`src/rtl/oipuf_pkg.sv`:
```
// Shared definitions for the OIPUF64x4 evaluation controller.
//   - state_e     : sequencer FSM states
//   - TW_DEF/ST_DEF : default arbiter-chain count and stage count
//   - oipuf_clog2 : ceil(log2(v)) usable in constant expressions
package oipuf_pkg;

  localparam int TW_DEF = 4;
  localparam int ST_DEF = 64;

  typedef enum logic [2:0] {
    ST_IDLE,
    ST_ARM,
    ST_FIRE,
    ST_SAMPLE,
    ST_DONE
  } state_e;

  function automatic int oipuf_clog2(input int v);
    int r;
    r = 0;
    for (int i = 0; i < 31; i++) begin
      if ((1 << i) < v) r = i + 1;
    end
    return r;
  endfunction

endpackage

```
`src/rtl/oipuf_vote_acc.sv`:
```
// Per-chain vote accumulator (built only with MAJORITY_VOTE_EN).
// Counts ones over NVOTE samples and ANDs the core's stability flag.
// Ports:
//   clk, rst_n  clock / asynchronous active-low reset
//   clr_i       start of a new request: clear count, preset stable-AND
//   en_i        one evaluation sample this cycle
//   bit_i       sampled response bit
//   stable_i    sampled stability flag
//   maj_o       majority result (ones > NVOTE/2)
//   rel_o       all votes equal AND stable in every sample
import oipuf_pkg::*;

module oipuf_vote_acc #(
  parameter int NVOTE = 5
) (
  input  logic clk,
  input  logic rst_n,
  input  logic clr_i,
  input  logic en_i,
  input  logic bit_i,
  input  logic stable_i,
  output logic maj_o,
  output logic rel_o
);

  localparam int OW = oipuf_clog2(NVOTE + 1);

  logic [OW-1:0] ones_q;
  logic          stab_and_q;
  logic          agree;

  always_ff @(posedge clk or negedge rst_n) begin
    if (!rst_n) begin
      ones_q     <= '0;
      stab_and_q <= 1'b0;
    end else if (clr_i) begin
      ones_q     <= '0;
      stab_and_q <= 1'b1;
    end else if (en_i) begin
      ones_q     <= ones_q + OW'(bit_i);
      stab_and_q <= stab_and_q & stable_i;
    end
  end

  // Once every vote is in, "all equal" is simply all-zeros or all-ones.
  assign agree = (ones_q == '0) || (ones_q == OW'(NVOTE));
  assign maj_o = ones_q > OW'(NVOTE / 2);
  assign rel_o = agree & stab_and_q;

endmodule

```
`src/rtl/oipuf_eval_ctrl.sv`:
```
// Evaluation sequencer for one OIPUF64x4 core.
// Accepts a challenge, drives it to the core, runs re-arm / trigger / settle
// windows, samples response and stability, and returns the result.
// Optional feature macro: MAJORITY_VOTE_EN (NVOTE evaluations, per-bit majority).
// Ports:
//   clk, rst_n                    clock / asynchronous active-low reset
//   req_valid/req_ready/req_chal  challenge request handshake
//   puf_tig, puf_chal             trigger and registered challenge to the core
//   puf_resp, puf_stable_each     per-chain response / stability from the core
//   rsp_valid/rsp_ready           result handshake
//   rsp_resp, rsp_xor, rsp_stable result bits, their XOR, reliability flags
//   busy                          controller not idle
import oipuf_pkg::*;

module oipuf_eval_ctrl #(
  parameter int TW         = TW_DEF,
  parameter int ST         = ST_DEF,
  parameter int REARM_CYC  = 4,
  parameter int SETTLE_CYC = 8,
  parameter int NVOTE      = 5
) (
  input  logic          clk,
  input  logic          rst_n,
  input  logic          req_valid,
  output logic          req_ready,
  input  logic [ST-1:0] req_chal,
  output logic          puf_tig,
  output logic [ST-1:0] puf_chal,
  input  logic [TW-1:0] puf_resp,
  input  logic [TW-1:0] puf_stable_each,
  output logic          rsp_valid,
  input  logic          rsp_ready,
  output logic [TW-1:0] rsp_resp,
  output logic          rsp_xor,
  output logic [TW-1:0] rsp_stable,
  output logic          busy
);

`ifdef MAJORITY_VOTE_EN
  localparam int NEVAL = NVOTE;
`else
  localparam int NEVAL = 1;
`endif
  localparam int CYC_MAX = (REARM_CYC > SETTLE_CYC) ? REARM_CYC : SETTLE_CYC;
  localparam int CW      = oipuf_clog2(CYC_MAX + 1);
  localparam int EW      = oipuf_clog2(NEVAL + 1);

  if (REARM_CYC < 1 || SETTLE_CYC < 1 || NVOTE < 3 || (NVOTE % 2) == 0) begin : g_bad_param
    $error("oipuf_eval_ctrl: illegal REARM_CYC/SETTLE_CYC/NVOTE");
  end

  state_e        state_q, state_d;
  logic [CW-1:0] cyc_q, cyc_d;
  logic [EW-1:0] eval_q, eval_d;
  logic [ST-1:0] chal_q, chal_d;
  logic          req_ready_q;
  logic          accept;
  logic          sample;

  always_comb begin
    state_d = state_q;
    cyc_d   = cyc_q;
    eval_d  = eval_q;
    chal_d  = chal_q;
    accept  = 1'b0;
    sample  = 1'b0;
    case (state_q)
      ST_IDLE: begin
        if (req_valid && req_ready_q) begin
          accept  = 1'b1;
          chal_d  = req_chal;
          eval_d  = '0;
          cyc_d   = '0;
          state_d = ST_ARM;
        end
      end
      ST_ARM: begin
        if (cyc_q == CW'(REARM_CYC - 1)) begin
          cyc_d   = '0;
          state_d = ST_FIRE;
        end else begin
          cyc_d = cyc_q + 1'b1;
        end
      end
      ST_FIRE: begin
        if (cyc_q == CW'(SETTLE_CYC - 1)) begin
          cyc_d   = '0;
          state_d = ST_SAMPLE;
        end else begin
          cyc_d = cyc_q + 1'b1;
        end
      end
      ST_SAMPLE: begin
        sample  = 1'b1;
        eval_d  = eval_q + 1'b1;
        state_d = (eval_q == EW'(NEVAL - 1)) ? ST_DONE : ST_ARM;
      end
      ST_DONE: begin
        if (rsp_ready) state_d = ST_IDLE;
      end
      default: state_d = ST_IDLE;
    endcase
  end

  always_ff @(posedge clk or negedge rst_n) begin
    if (!rst_n) begin
      state_q     <= ST_IDLE;
      cyc_q       <= '0;
      eval_q      <= '0;
      chal_q      <= '0;
      req_ready_q <= 1'b0;
    end else begin
      state_q     <= state_d;
      cyc_q       <= cyc_d;
      eval_q      <= eval_d;
      chal_q      <= chal_d;
      // Registered so req_ready stays low while reset is asserted and rises
      // on the first edge after release.
      req_ready_q <= (state_d == ST_IDLE);
    end
  end

  assign req_ready = req_ready_q;
  assign puf_chal  = chal_q;
  assign puf_tig   = (state_q == ST_FIRE);
  assign rsp_valid = (state_q == ST_DONE);
  assign busy      = (state_q != ST_IDLE);

`ifdef MAJORITY_VOTE_EN
  for (genvar gi = 0; gi < TW; gi++) begin : g_vote
    oipuf_vote_acc #(
      .NVOTE(NVOTE)
    ) u_vote (
      .clk     (clk),
      .rst_n   (rst_n),
      .clr_i   (accept),
      .en_i    (sample),
      .bit_i   (puf_resp[gi]),
      .stable_i(puf_stable_each[gi]),
      .maj_o   (rsp_resp[gi]),
      .rel_o   (rsp_stable[gi])
    );
  end
`else
  logic [TW-1:0] resp_q;
  logic [TW-1:0] stab_q;

  always_ff @(posedge clk or negedge rst_n) begin
    if (!rst_n) begin
      resp_q <= '0;
      stab_q <= '0;
    end else if (accept) begin
      resp_q <= '0;
      stab_q <= '0;
    end else if (sample) begin
      resp_q <= puf_resp;
      stab_q <= puf_stable_each;
    end
  end

  assign rsp_resp   = resp_q;
  assign rsp_stable = stab_q;
`endif

  assign rsp_xor = ^rsp_resp;

endmodule

```
`config.mk`:
```
export PLATFORM = asap7
export DESIGN_NAME = oipuf_eval_ctrl
export DESIGN_NICKNAME = d
export VERILOG_FILES = /design/src/rtl/oipuf_pkg.sv /design/src/rtl/oipuf_vote_acc.sv /design/src/rtl/oipuf_eval_ctrl.sv
export SDC_FILE = /design/constraint.sdc
export NUM_CORES = 1
export LEC_CHECK = 0
export BUFFER_PORTS_ARGS = -buffer_cell BUFx2_ASAP7_75t_R
export CAP_MARGIN = 10
export CORE_MARGIN = 2
export CORE_UTILIZATION = 40
export CORNER = WC
export CTS_CLUSTER_DIAMETER = 8
export DETAILED_ROUTE_END_ITERATION = 16
export PLACE_DENSITY = 0.78
export SYNTH_ARGS = -nofsm -noshare
export SYNTH_HDL_FRONTEND = slang
export SYNTH_SLANG_ARGS = --single-unit
```
`constraint.sdc`:
```
# times in ps, capacitances in fF
create_clock -name clk -period 390 [get_ports clk]
set_clock_uncertainty 15 [all_clocks]
set_input_delay 78 -clock clk [delete_from_list [all_inputs] [get_ports clk]]
set_output_delay 78 -clock clk [all_outputs]
set_load 1 [all_outputs]
```
Word level (Yosys, flattened, before mapping):

Cells that the tools add are included.

* register bits after elaboration: 81
* bits of input ports: 76
* output and inout bits: 77
* word-level logic and storage cells: 46

* add/subtract/negate cells: 2
* eq/ne operators: 7
* muxes and demuxes: 19
* reduce and logical (&&, ||, !) cells: 11

Operator list (count)
* 2-to-1 mux 4 bit: 7
* 2-to-1 mux 3 bit: 5
* one-hot mux 3 bit (5 select lines): 1
* one-hot mux 4 bit (3 select lines): 1
* == test 3 x 2 -> 1 bit (second input constant): 2
* logical NOT 3 bit: 2
* AND reduction 2 bit: 3
* nonzero test 3 bit: 2
* adder 4 x 1 -> 4 bit (second input constant): 1
* == test 4 x 2 -> 1 bit (second input constant): 1
* == test 4 x 3 -> 1 bit (second input constant): 1
* 2-to-1 mux 1 bit: 4
* nonzero test 2 bit: 2
* parity 4 bit: 1
* == test 3 x 1 -> 1 bit (second input constant): 1
* == test 3 bit (second input constant): 1
* != test 2 bit (second input constant): 1
* one-hot mux 1 bit (2 select lines): 1
* adder 1 bit (second input constant): 1
* logical AND 1 bit: 1

Depth between registers and ports, before layout:

Gate-level depths: netlist (run 1).

* depth after elaboration: 4
* depth in mapped cells: 7
* depth with buffers taken out: 5

Worst setup path before layout (run 1):

No wires, ideal clock.

* path type: register to register
* from: register state_q[1]
* to: register chal_q[0], in the netlist puf_chal[0]
* data arrival time: 344.4 ps
* required time: 341.1 ps
* setup slack: -3.3 ps
* cell stages (with the launch flop): 8
* buffers on the path: 3
* clock period less this slack: 393.3 ps
* cells stage by stage: DFFASRHQNx1 > BUFx6f > NAND2x2 > AO21x2 > AND4x1 > BUFx5 > BUFx3 > AO21x2

* cells in the longest elaborated chain, start to end: 2

RTL lines
* from (decl): line oipuf_eval_ctrl.sv:52 `state_e state_q, state_d;`
* from (signal assigned): line oipuf_eval_ctrl.sv:113 `state_q <= state_d;`
* logical NOT 3 bit: line oipuf_eval_ctrl.sv:67 `case (state_q)`
* AND reduction 2 bit (no source line)
* to (signal assigned): line oipuf_eval_ctrl.sv:116 `chal_q <= chal_d;`
* to (decl): line oipuf_eval_ctrl.sv:55 `logic [ST-1:0] chal_q, chal_d;`

No other way between the ends.
A chain may end at the register's enable or synchronous reset.

Worst setup path after layout (run 1):

* from: register state_q[0]
* to: output port puf_tig

* cells in the longest elaborated chain, start to end: 1

RTL lines
* == test 3 x 2 -> 1 bit: line oipuf_eval_ctrl.sv:125 `assign puf_tig = (state_q == ST_FIRE);`
* to (decl): line oipuf_eval_ctrl.sv:27 `output logic puf_tig,`

No other way between the ends.

==> metrics.cfg, run 1 <==
[clock_tree]
cts_buffer_depth=2
clock-sinks=81
htreeDepth=3
clk_latency_ps=92
cts-root-buf=BUFx4
cts_tree=built
path_clk_slew_ps=34
numCtsBuffers=9

[global_route]
grt_pass1_vias=4333
grt_overflow=0
grt_pass1_wl_mm=2.26
grt_max_degree=30
grt_util_all_layers_pct=6.80

[timing]
relSlewSlack_pct=53.9
setup_viol=78
worst_slack_ps=-43.9
fin_setup_tns_ps=-2036
max_freq_mhz=2300
worst_pin_slew_ps=147
period_share_pct=111
worst_hold_slack_ps=14.9
slew_violations=0
finalHoldViolCount=0
min_period_ps=434
grt_setup_unrepaired=true

[worst_setup_path]
crit_chain=BUFx3 > INVx1 > OR3x1 > INVx2 > BUFx3
r2r-end=puf_chal[4]
start_kind=flop
crit_top_cell=BUFx3
required_ps=297
reg2reg_depth=8
r2r-start=state_q[1]
crit_family=buffers and inverters
cp-end-kind=output pin
cpMaxStageDelayCell=DFFASRHQNx1
max_stage_delay_ps=94
setup.worst_path.class=flop to output pin
crit_fanout=5
cp.buffers_inverters=4
rrSetupSlack_ps=-33
cp.arrival_ps=341

[drt]
drc=0
vias=4740
antenna_left=0
dr.pass1.iters=4
vias_per_cell=5.87
wl_mm=1.61
first_iter_violations=132
wl_per_cell_um=1.99

[logic_synthesis]
synth_flop_cell=DFFASRHQNx1
synth_cell_types=31
synth_top_cell_by_area=DFFASRHQNx1
async_flop_share_pct=100
synth-seq-area-share_pct=52.5
ys_warn_count=1
syn_inst=382
synth-seq-cells=81
synth.area.top_cells=DFFASRHQNx1, AND2x4, AO21x2
avgSynthCellArea_sq_um=0.153
netlist.area_leader.share_pct=52.5
synth_area_sq_um=58.5

[die]
rows=44
dieWidth_um=16.1
die_y_um=16.1
io_pins=153
initial_core_util_pct=40.9
design.die.area_sq_um=259
core_region_area_sq_um=143

[outcome]
violations=negative setup slack
outcome=complete, but fails checks

[cells_and_area]
design_area_sq_um=87.0
diodes=0
fin_util_pct=60.8
layout_commonest_cell=BUFx2
layout-drive-gt1-share_pct=58.3
finalNonFillerCells=807
fillCellCount=653
fin_nets=793
most-common-layout-cells=BUFx2, INVx1, DFFASRHQNx1, TIEHIx1, AND2x4
syn2layout_area_growth_pct=48.7

[place]
post_dp_cell_area_sq_um=74.2
io_buffers=152
gp_congestion=0.572
hpwlAfterDp_mm=1.09
dp.cells=693

[power_and_ir_drop]
p_switching_mw=0.439
vdd_ir_drop_max_v=0.00465
p_per_area_nw_per_um2=15900
swShare_pct=31.6
p_comb_share_pct=65.3
p_int_mw=0.948
pwr-share-clk_pct=8.1
power_frac_seq_pct=26.6
p_leak_nw=952

[flow_run]
drv_cap=0

[min_path]
holdPathStages=2
min-delay-start=puf_stable_each[1]
min_path_type=primary input to flop
hold_end=rsp_stable[1]

[flip-flops by register name (all words and copies together), names as in the netlist]
register    count
cyc_q           4
req_ready       1
puf_chal       64
state_q         3
rsp_stable      4
eval_q          1
rsp_resp        4
[power by group through the flow]
stage               clock, mW  sequential [mW]  combinational [mW]
CTS                     0.115            0.368               0.768
floorplan                   0            0.370               0.574
detailed placement          0            0.378               0.703
global placement            0            0.376               0.691
finish                  0.113            0.369               0.905
global route            0.121            0.373               0.946
[how the worst max path moves through the flow]
stage | from | to | slack, ps | cells after the start
floorplan | state_q[1] | puf_chal[0] | -3 | 7
global placement | state_q[0] | puf_chal[8] | -5 | 5
detailed placement | state_q[0] | puf_chal[17] | -14 | 5
CTS | state_q[1] | rsp_valid | -54 | 6
global route | state_q[0] | puf_tig | -60 | 5
finish | state_q[0] | puf_tig | -44 | 5
[metal layers]
layer | track usage, % | wire [um]
M5 | 3.66 | 123
M6 | 0 | 0
M2 | 13.1 | 542
M3 | 13.6 | 773
M7 | 0 | 0
M4 | 2.96 | 170
[Yosys cell counts, types with 2 or more instances]
library cell,count
AND2x2,22
AND2x4,40
AND3x1,3
AND4x1,3
AO21x1,25
AO21x2,43
BUFx12f,5
BUFx2,13
BUFx3,4
BUFx4f,3
BUFx6f,3
DFFASRHQNx1,81
INVx1,84
NAND2x1,11
NOR2x1,2
OA211x2,10
OA21x2,6
OAI21x1,2
OR2x2,2
OR3x1,6
XNOR2x2,2
XOR2x2,3
[cell families (layout without fill, tap and decap cells)]
| kind of cell | after synthesis | in the layout | synth area share [%] |
|---|---|---|---|
| AOI/OAI and AO/OA | 88 | 88 | 15.1 |
| xor gates and xnor gates | 5 | 5 | 1.37 |
| buffers and inverters | 114 | 371 | 12.4 |
| DFF | 81 | 81 | 52.5 |
| other | 1 | 81 | 0.0748 |
| and+or+nand+nor | 93 | 93 | 18.6 |
[repair_timing]
item | CTS | global route
cloned | 3 | 10
pin swaps | 24 | 30
setup endpoints to repair | 49 | 71
resized for setup | 24 | 64
hold buffers | 60 | 5
setup buffers | 11 | 15
endpoints found under the hold margin | 84 | 6
[metrics by stage]
stage / setup slack [ps] / total power, mW
after CTS: -54.3 / 1.25
after detailed placement: -13.7 / 1.08
after global routing: -60.1 / 1.44
after floorplan: -3.32 / 0.944
after global placement: -5.41 / 1.07
final: -43.9 / 1.39
[layout make-up]
class / instances / area (sq um) / area share [%]
clock buffers: 13 / 1.52 / 1.74
inverters: 85 / 3.73 / 4.29
multi-input cells: 186 / 21.1 / 24.2
flip-flops and latches: 81 / 30.7 / 35.3
well taps: 88 / 2.57 / 2.95
tie cells: 81 / 3.54 / 4.07
repair buffers: 273 / 23.9 / 27.4
No activity file was read; power rests on OpenSTA's default activity.
==> run 2, diff against run 1 <==
--- a/config.mk
+++ b/config.mk
@@ -5,9 +5,11 @@
 export SDC_FILE = /design/constraint.sdc
 export NUM_CORES = 1
 export LEC_CHECK = 0
+export ABC_AREA = 1
+export ABC_CLOCK_PERIOD_IN_PS = 390
 export BUFFER_PORTS_ARGS = -buffer_cell BUFx2_ASAP7_75t_R
 export CAP_MARGIN = 10
-export CORE_MARGIN = 2
+export CORE_MARGIN = 1.2
 export CORE_UTILIZATION = 40
 export CORNER = WC
 export CTS_CLUSTER_DIAMETER = 8
==> run 2 against run 1 <==
  * The flow still finishes with violations (negative setup slack)
  * Critical path depth shrank 2
  * Combinational power shrank 27%
  * Clock power grew 16%
  * Maximum frequency grew 4.4%
  * Synthesized area shrank 5.2%
  * Register-to-register slack gained 11 ps
  * Flip-flop and latch count is the same
  * Non-clock buffer count shrank 4
  * Hold slack lost 6.4 ps
  * Total power shrank 13%
  * Largest power group unchanged
==> metrics.cfg, run 2 <==
[worst_setup_path]
cpMaxStageDelayCell=DFFASRHQNx1  ; unchanged
max_stage_delay_ps=103  ; was 94 ps
setup.worst_path.class=flop to output pin  ; unchanged
cp.arrival_ps=323  ; was 341 ps
rrSetupSlack_ps=-22  ; was -33 ps
crit_top_cell=XOR2x2  ; was BUFx3
cp-end-kind=output pin  ; unchanged
crit_fanout=2  ; was 5
start_kind=flop  ; unchanged
crit_chain=XOR2x2 > XOR2x2 > BUFx3  ; was BUFx3 > INVx1 > OR3x1 > INVx2 > BUFx3
required_ps=297  ; about the same

[die]
core_region_area_sq_um=136  ; was 143 sq um
io_pins=153  ; unchanged
initial_core_util_pct=40.8  ; was 40.9%
die_y_um=14.2  ; was 16.1 um
design.die.area_sq_um=201  ; was 259 sq um
rows=43  ; was 44
dieWidth_um=14.2  ; was 16.1 um

[timing]
finalHoldViolCount=0  ; unchanged
grt_setup_unrepaired=true  ; unchanged
max_freq_mhz=2410  ; was 2300 MHz
relSlewSlack_pct=50.4  ; was 53.9%
fin_setup_tns_ps=-268  ; was -2036 ps
setup_viol=44  ; was 78
slew_violations=0  ; unchanged
worst_pin_slew_ps=159  ; was 147 ps
period_share_pct=107  ; was 111%
worst_slack_ps=-25.6  ; was -43.9 ps
min_period_ps=416  ; was 434 ps

[cells_and_area]
fillCellCount=604  ; was 653
fin_util_pct=64.3  ; was 60.8%
layout-drive-gt1-share_pct=54.8  ; was 58.3%
largest_reg_flops=64  ; unchanged
fin_nets=797  ; was 793
layout_commonest_cell=BUFx2  ; unchanged
most-common-layout-cells=BUFx2, INVx1, DFFASRHQNx1, TIEHIx1, NOR2x2  ; was BUFx2, INVx1, DFFASRHQNx1, TIEHIx1, AND2x4
diodes=0  ; unchanged
syn2layout_area_growth_pct=57.6  ; was 48.7%

[drt]
first_iter_violations=124  ; was 132
drc=0  ; unchanged
routed-wl-m4_um=147  ; was 170 um
wl_per_cell_um=1.67  ; was 1.99 um
dr.pass1.iters=4  ; unchanged
wl_mm=1.36  ; was 1.61 mm
vias_per_cell=5.49  ; was 5.87
antenna_left=0  ; unchanged
wl_m3_um=683  ; was 773 um
m2_length_um=432  ; was 542 um
vias=4455  ; was 4740

[power_and_ir_drop]
p_leak_nw=1010  ; was 952 nW
p_per_area_nw_per_um2=13800  ; was 15900 nW/um^2
vdd_ir_drop_max_v=0.00550  ; was 0.00465 V

[global_route]
grt_pass1_wl_mm=1.95  ; was 2.26 mm
grt_util_all_layers_pct=7.56  ; was 6.80%
grt_overflow=0  ; unchanged
grt_pass1_vias=4336  ; was 4333
grt_max_degree=34  ; was 30

[logic_synthesis]
ys_warn_count=1  ; unchanged
avgSynthCellArea_sq_um=0.147  ; was 0.153 sq um
syn_inst=377  ; was 382
synth.area.top_cells=DFFASRHQNx1, NOR2x1, AO21x2  ; was DFFASRHQNx1, AND2x4, AO21x2
netlist.area_leader.share_pct=55.3  ; was 52.5%
synth_area_sq_um=55.5  ; was 58.5 sq um
synth_cell_types=23  ; was 31
yosysMostFrequentCell=INVx1  ; unchanged
async_flop_share_pct=100  ; unchanged
synth-seq-cells=81  ; unchanged
synth_top_cell_by_area=DFFASRHQNx1  ; unchanged
synth_flop_cell=DFFASRHQNx1  ; unchanged
synth-seq-area-share_pct=55.3  ; was 52.5%
synth_common_cells=INVx1, DFFASRHQNx1, NOR2x1  ; was INVx1, DFFASRHQNx1, AO21x2

[outcome]
outcome=complete, but fails checks  ; unchanged
violations=negative setup slack  ; unchanged

[clock_tree]
cts_tree=built  ; unchanged
clock-sinks=81  ; unchanged
path_clk_slew_ps=36  ; was 34 ps
cts-root-buf=BUFx4  ; unchanged
numCtsBuffers=9  ; unchanged
cts_buffer_depth=2  ; unchanged
htreeDepth=3  ; unchanged
clk_latency_ps=92  ; about the same

[place]
hpwlAfterDp_um=921  ; was 1.09 mm
gp_congestion=0.575  ; was 0.572
io_buffers=152  ; unchanged

[flow_run]
drv_cap=0  ; unchanged

[min_path]
min_path_type=primary input to async pin  ; was primary input to flop

run 2: cell count changes in the layout (fill, tap and decap cells not counted), moves of 4 or more:
cell	change
OA21x2	-6
NOR2x2	+49
BUFx6f	-14
OR3x1	-6
OA211x2	-10
AND2x4	-48
INVx3	+4
AO21x1	+10
BUFx12f	+4
NOR2x1	+24
run 2: metal layers:
| metal | vias up | global-route usage (%) | part of all wire [%] |
|---|---|---|---|
| M1 | 1729 | - | - |
| M2 | 2293 | 14.8 | 32 |
| M3 | 331 | 15.4 | 50 |
| M4 | 102 | 3.07 | 11 |
| M5 | 0 | 3.92 | 7.0 |
| M6 | 0 | 0 | 0 |
| M7 | - | 0 | 0 |
run 2: cell type report:
cell class	instances	area [sq um]	area share, %
Sequential cell	81	30.7	35.1
Timing Repair Buffer	269	23.5	26.9
Clock inverter	3	0.219	0.250
Tie cell	81	3.54	4.05
Multi-Input combinational cell	192	21.4	24.4
Clock buffer	13	1.71	1.95
Tap cell	86	2.51	2.87
Inverter	87	3.91	4.47
run 2: repair_timing:
| action | CTS | global route |
|---|---|---|
| endpoints found under the hold margin | 91 | 3 |
| gates cloned | 0 | 11 |
| gates resized for setup | 12 | 96 |
| endpoints found under the setup margin | 4 | 70 |
| pin swaps | 4 | 7 |
| hold buffers | 62 | 3 |
| setup buffers | 11 | 7 |
run 2: path summary, 6_finish.rpt:
path | startpoint | to | cells after the start
hold / removal | rst_n | state_q[2] | 2
hold reg to reg | cyc_q[2] | cyc_q[2] | 1
setup reg to reg | state_q[1] | puf_chal[47] | 9
setup / recovery | rsp_resp[2] | rsp_xor | 3
min in group clk | puf_stable_each[3] | rsp_stable[3] | 3
max in group asynchronous | rst_n | puf_chal[16] | 3
run 2: power by group:
part,leakage (nW),switching [mW],internal (mW)
clock,34.1,0.0642,0.0668
sequential,184,0.0862,0.323
combinational,787,0.281,0.381
run 2: through the flow:
stage / setup WS [ps] / hold WS (ps) / total power, mW / instance area (sq um) / instances
2_1_floorplan: 20.2 / 34.8 / 0.767 / 59.0 / 457
4_1_cts: -32.8 / 0.0136 / 1.08 / 80.4 / 791
5_1_grt: -39.1 / 6.07 / 1.25 / 87.4 / 812
3_5_place_dp: 9.92 / 84.2 / 0.919 / 72.8 / 702
3_3_place_gp: 18.6 / 80.9 / 0.908 / 72.8 / 702
6_report: -25.6 / 8.57 / 1.20 / 87.4 / 812
run 2: kinds of logic (layout without fill, tap and decap cells):
kind of cell,count (synthesis),after routing,synth area share [%]
and+or+nand+nor,106,106,17.8
DFF,81,81,55.3
buffers and inverters,103,372,11.2
AOI/OAI and AO/OA,81,81,14.1
other,1,81,0.0788
xor gates and xnor gates,5,5,1.45
run 2: critical path, delay by kind of cell, from the launching register on:
kind / cells / cell delay, ps
buf+inv: 1 / 28
flops: 1 / 103
xor+xnor: 2 / 100
==> run 3, diff against run 2 <==
--- a/config.mk
+++ b/config.mk
@@ -5,7 +5,6 @@
 export SDC_FILE = /design/constraint.sdc
 export NUM_CORES = 1
 export LEC_CHECK = 0
-export ABC_AREA = 1
 export ABC_CLOCK_PERIOD_IN_PS = 390
 export BUFFER_PORTS_ARGS = -buffer_cell BUFx2_ASAP7_75t_R
 export CAP_MARGIN = 10
@@ -14,7 +13,7 @@
 export CORNER = WC
 export CTS_CLUSTER_DIAMETER = 8
 export DETAILED_ROUTE_END_ITERATION = 16
-export PLACE_DENSITY = 0.78
+export PLACE_DENSITY = 0.77
 export SYNTH_ARGS = -nofsm -noshare
 export SYNTH_HDL_FRONTEND = slang
 export SYNTH_SLANG_ARGS = --single-unit
==> run 3 against run 2 <==
  * Via count is 5.7% higher
  * Core utilization is 2.3 points lower
  * Global-route usage increased by 0.35 points
  * Non-clock buffer count rose by 6
  * The flow still finishes with violations (negative setup slack)
  * Flip-flop and latch count is the same
  * Clock-buffer cell count grew 1
  * Cell area rose by 1.4%
  * Hold slack gained 5.5 ps
  * Register-to-register slack got worse by 15 ps
  * Maximum frequency shrank 3.6%
  * Worst setup slack worse by 16 ps
==> metrics.cfg, run 3 (synthesis gave the netlist of run 1 again) <==
[outcome]
outcome=complete, but fails checks  ; unchanged
violations=negative setup slack  ; unchanged

[power_and_ir_drop]
fin_total_pwr_mw=1.41  ; was 1.20 mW
p_int_mw=0.970  ; was 0.771 mW
p_switching_mw=0.441  ; was 0.431 mW
p_comb_share_pct=65.4  ; was 55.1%
vdd_ir_drop_max_v=0.00391  ; was 0.00550 V
p_per_area_nw_per_um2=15900  ; was 13800 nW/um^2
pwr-share-clk_pct=8.6  ; was 10.9%
power_frac_seq_pct=26.0  ; was 34.0%
p_leak_nw=996  ; was 1010 nW
swShare_pct=31.2  ; was 35.9%

[timing]
worst_slack_ps=-41.1  ; was -25.6 ps
min_period_ps=431  ; was 416 ps
worst_pin_slew_ps=120  ; was 159 ps
setup_viol=73  ; was 44
finalHoldViolCount=0  ; unchanged
grt_setup_unrepaired=true  ; unchanged
fin_setup_tns_ps=-1546  ; was -268 ps
worst_hold_slack_ps=14.0  ; was 8.57 ps
max_freq_mhz=2320  ; was 2410 MHz
slew_violations=0  ; unchanged
relSlewSlack_pct=62.6  ; was 50.4%
period_share_pct=111  ; was 107%

[global_route]
grt_max_degree=37  ; was 34
grt_overflow=0  ; unchanged
grtUsagem2_pct=17.0  ; was 14.8%
grt_pass1_wl_mm=2.11  ; was 1.95 mm
busiest_layer=M2  ; was M3
grtUsagem4_pct=2.74  ; was 3.07%
grt_util_m3_pct=15.1  ; was 15.4%
grt_pass1_vias=4416  ; was 4336
grt_util_all_layers_pct=7.91  ; was 7.56%

[drt]
antenna_left=0  ; unchanged
first_iter_violations=106  ; was 124
wl_per_cell_um=1.86  ; was 1.67 um
wl_mm=1.51  ; was 1.36 mm
dr.pass1.iters=4  ; unchanged
vias_per_cell=5.80  ; was 5.49
drc=0  ; unchanged
vias=4707  ; was 4455

[die]
design.die.area_sq_um=210  ; was 201 sq um
rows=44  ; was 43
initial_core_util_pct=40.9  ; was 40.8%
core_region_area_sq_um=143  ; was 136 sq um
die_y_um=14.5  ; was 14.2 um
dieWidth_um=14.5  ; was 14.2 um
io_pins=153  ; unchanged

[clock_tree]
numCtsBuffers=9  ; unchanged
cts-root-buf=BUFx4  ; unchanged
cts_tree=built  ; unchanged
cts_buffer_depth=2  ; unchanged
clk_latency_ps=93  ; was 92 ps
clock-sinks=81  ; unchanged
path_clk_slew_ps=37  ; was 36 ps
htreeDepth=3  ; unchanged

[worst_setup_path]
rrSetupSlack_ps=-37  ; was -22 ps
cpMaxStageDelayCell=DFFASRHQNx1  ; unchanged
start_kind=flop  ; unchanged
required_ps=297  ; about the same
setup.worst_path.class=flop to output pin  ; unchanged
cp.arrival_ps=338  ; was 323 ps
crit_fanout=2  ; unchanged
max_stage_delay_ps=102  ; was 103 ps
cp-end-kind=output pin  ; unchanged
crit_chain=XOR2x2 > XNOR2x2 > BUFx3  ; was XOR2x2 > XOR2x2 > BUFx3

[cells_and_area]
fin_nets=795  ; was 797
syn2layout_area_growth_pct=51.6  ; was 57.6%
largest_reg_flops=64  ; unchanged
most-common-layout-cells=BUFx2, INVx1, DFFASRHQNx1, TIEHIx1, AND2x4  ; was BUFx2, INVx1, DFFASRHQNx1, TIEHIx1, NOR2x2
fin_util_pct=62.0  ; was 64.3%
fillCellCount=698  ; was 604
design_area_sq_um=88.7  ; was 87.4 sq um
layout_commonest_cell=BUFx2  ; unchanged
diodes=0  ; unchanged
layout-drive-gt1-share_pct=58.6  ; was 54.8%

[place]
post_dp_cell_area_sq_um=73.9  ; was 72.8 sq um
hpwlAfterDp_um=947  ; was 921 um
io_buffers=152  ; unchanged
gp_congestion=0.559  ; was 0.575

[flow_run]
drv_cap=0  ; unchanged

[min_path]
min_path_type=primary input to flop  ; was primary input to async pin

run 3: cell count changes in the layout (fill, tap and decap cells not counted), moves of 9 or more:
cell,delta
AND2x4,+53
NOR2x2,-49
NOR2x1,-24
AO21x1,-10
OA211x2,+10
BUFx6f,+9
run 3: per-stage QoR:
stage	setup WS, ps	cells
after global routing	-54.8	811
after global placement	-0.959	690
final	-41.1	811
after floorplan	-3.32	462
after CTS	-46.0	779
after detailed placement	-7.56	690
run 3: final cells by class:
type	instances	area [sq um]	share of cell area, %
Tie cell	81	3.54	4.00
Clock buffer	14	1.62	1.83
Multi-Input combinational cell	186	21.4	24.1
Timing Repair Buffer	275	25.0	28.2
Tap cell	88	2.57	2.89
Inverter	85	3.73	4.21
Sequential cell	81	30.7	34.6
Clock inverter	1	0.102	0.115
run 3: final timing paths:
kind | start | to | depth (start not counted)
max reg2reg | state_q[0] | puf_chal[57] | 9
max in group asynchronous | rst_n | puf_chal[18] | 3
min in group asynchronous | rst_n | state_q[1] | 3
max | rsp_resp[2] | rsp_xor | 3
min | puf_resp[3] | rsp_resp[3] | 2
min reg2reg | puf_chal[22] | puf_chal[22] | 2
run 3: power groups by stage:
stage	sequential (mW)	combinational (mW)	clock [mW]
2_1_floorplan	0.370	0.574	0
3_3_place_gp	0.375	0.684	0
3_5_place_dp	0.376	0.693	0
4_1_cts	0.367	0.744	0.124
5_1_grt	0.372	0.965	0.130
6_report	0.368	0.923	0.121
run 3: timing repair:
action / in CTS / in global routing
hold buffers: 62 / 3
cloned: 0 / 16
endpoints found under the setup margin: 55 / 73
resized for setup: 23 / 83
setup buffers: 12 / 14
pin swaps: 6 / 22
endpoints found under the hold margin: 77 / 3
run 3: critical path, delay by kind of cell, from the launching register on:
family / cells / cell delay (ps)
buffers and inverters: 1 / 29
DFF: 1 / 102
xor gates and xnor gates: 2 / 113
run 3: metal layers:
layer	wire length [um]	vias to the layer above	share of wire, %
M5	96	0	6.3
M2	558	2541	37
M7	0	-	0
M6	0	0	0
M3	706	329	47
M1	-	1744	-
M4	152	93	10
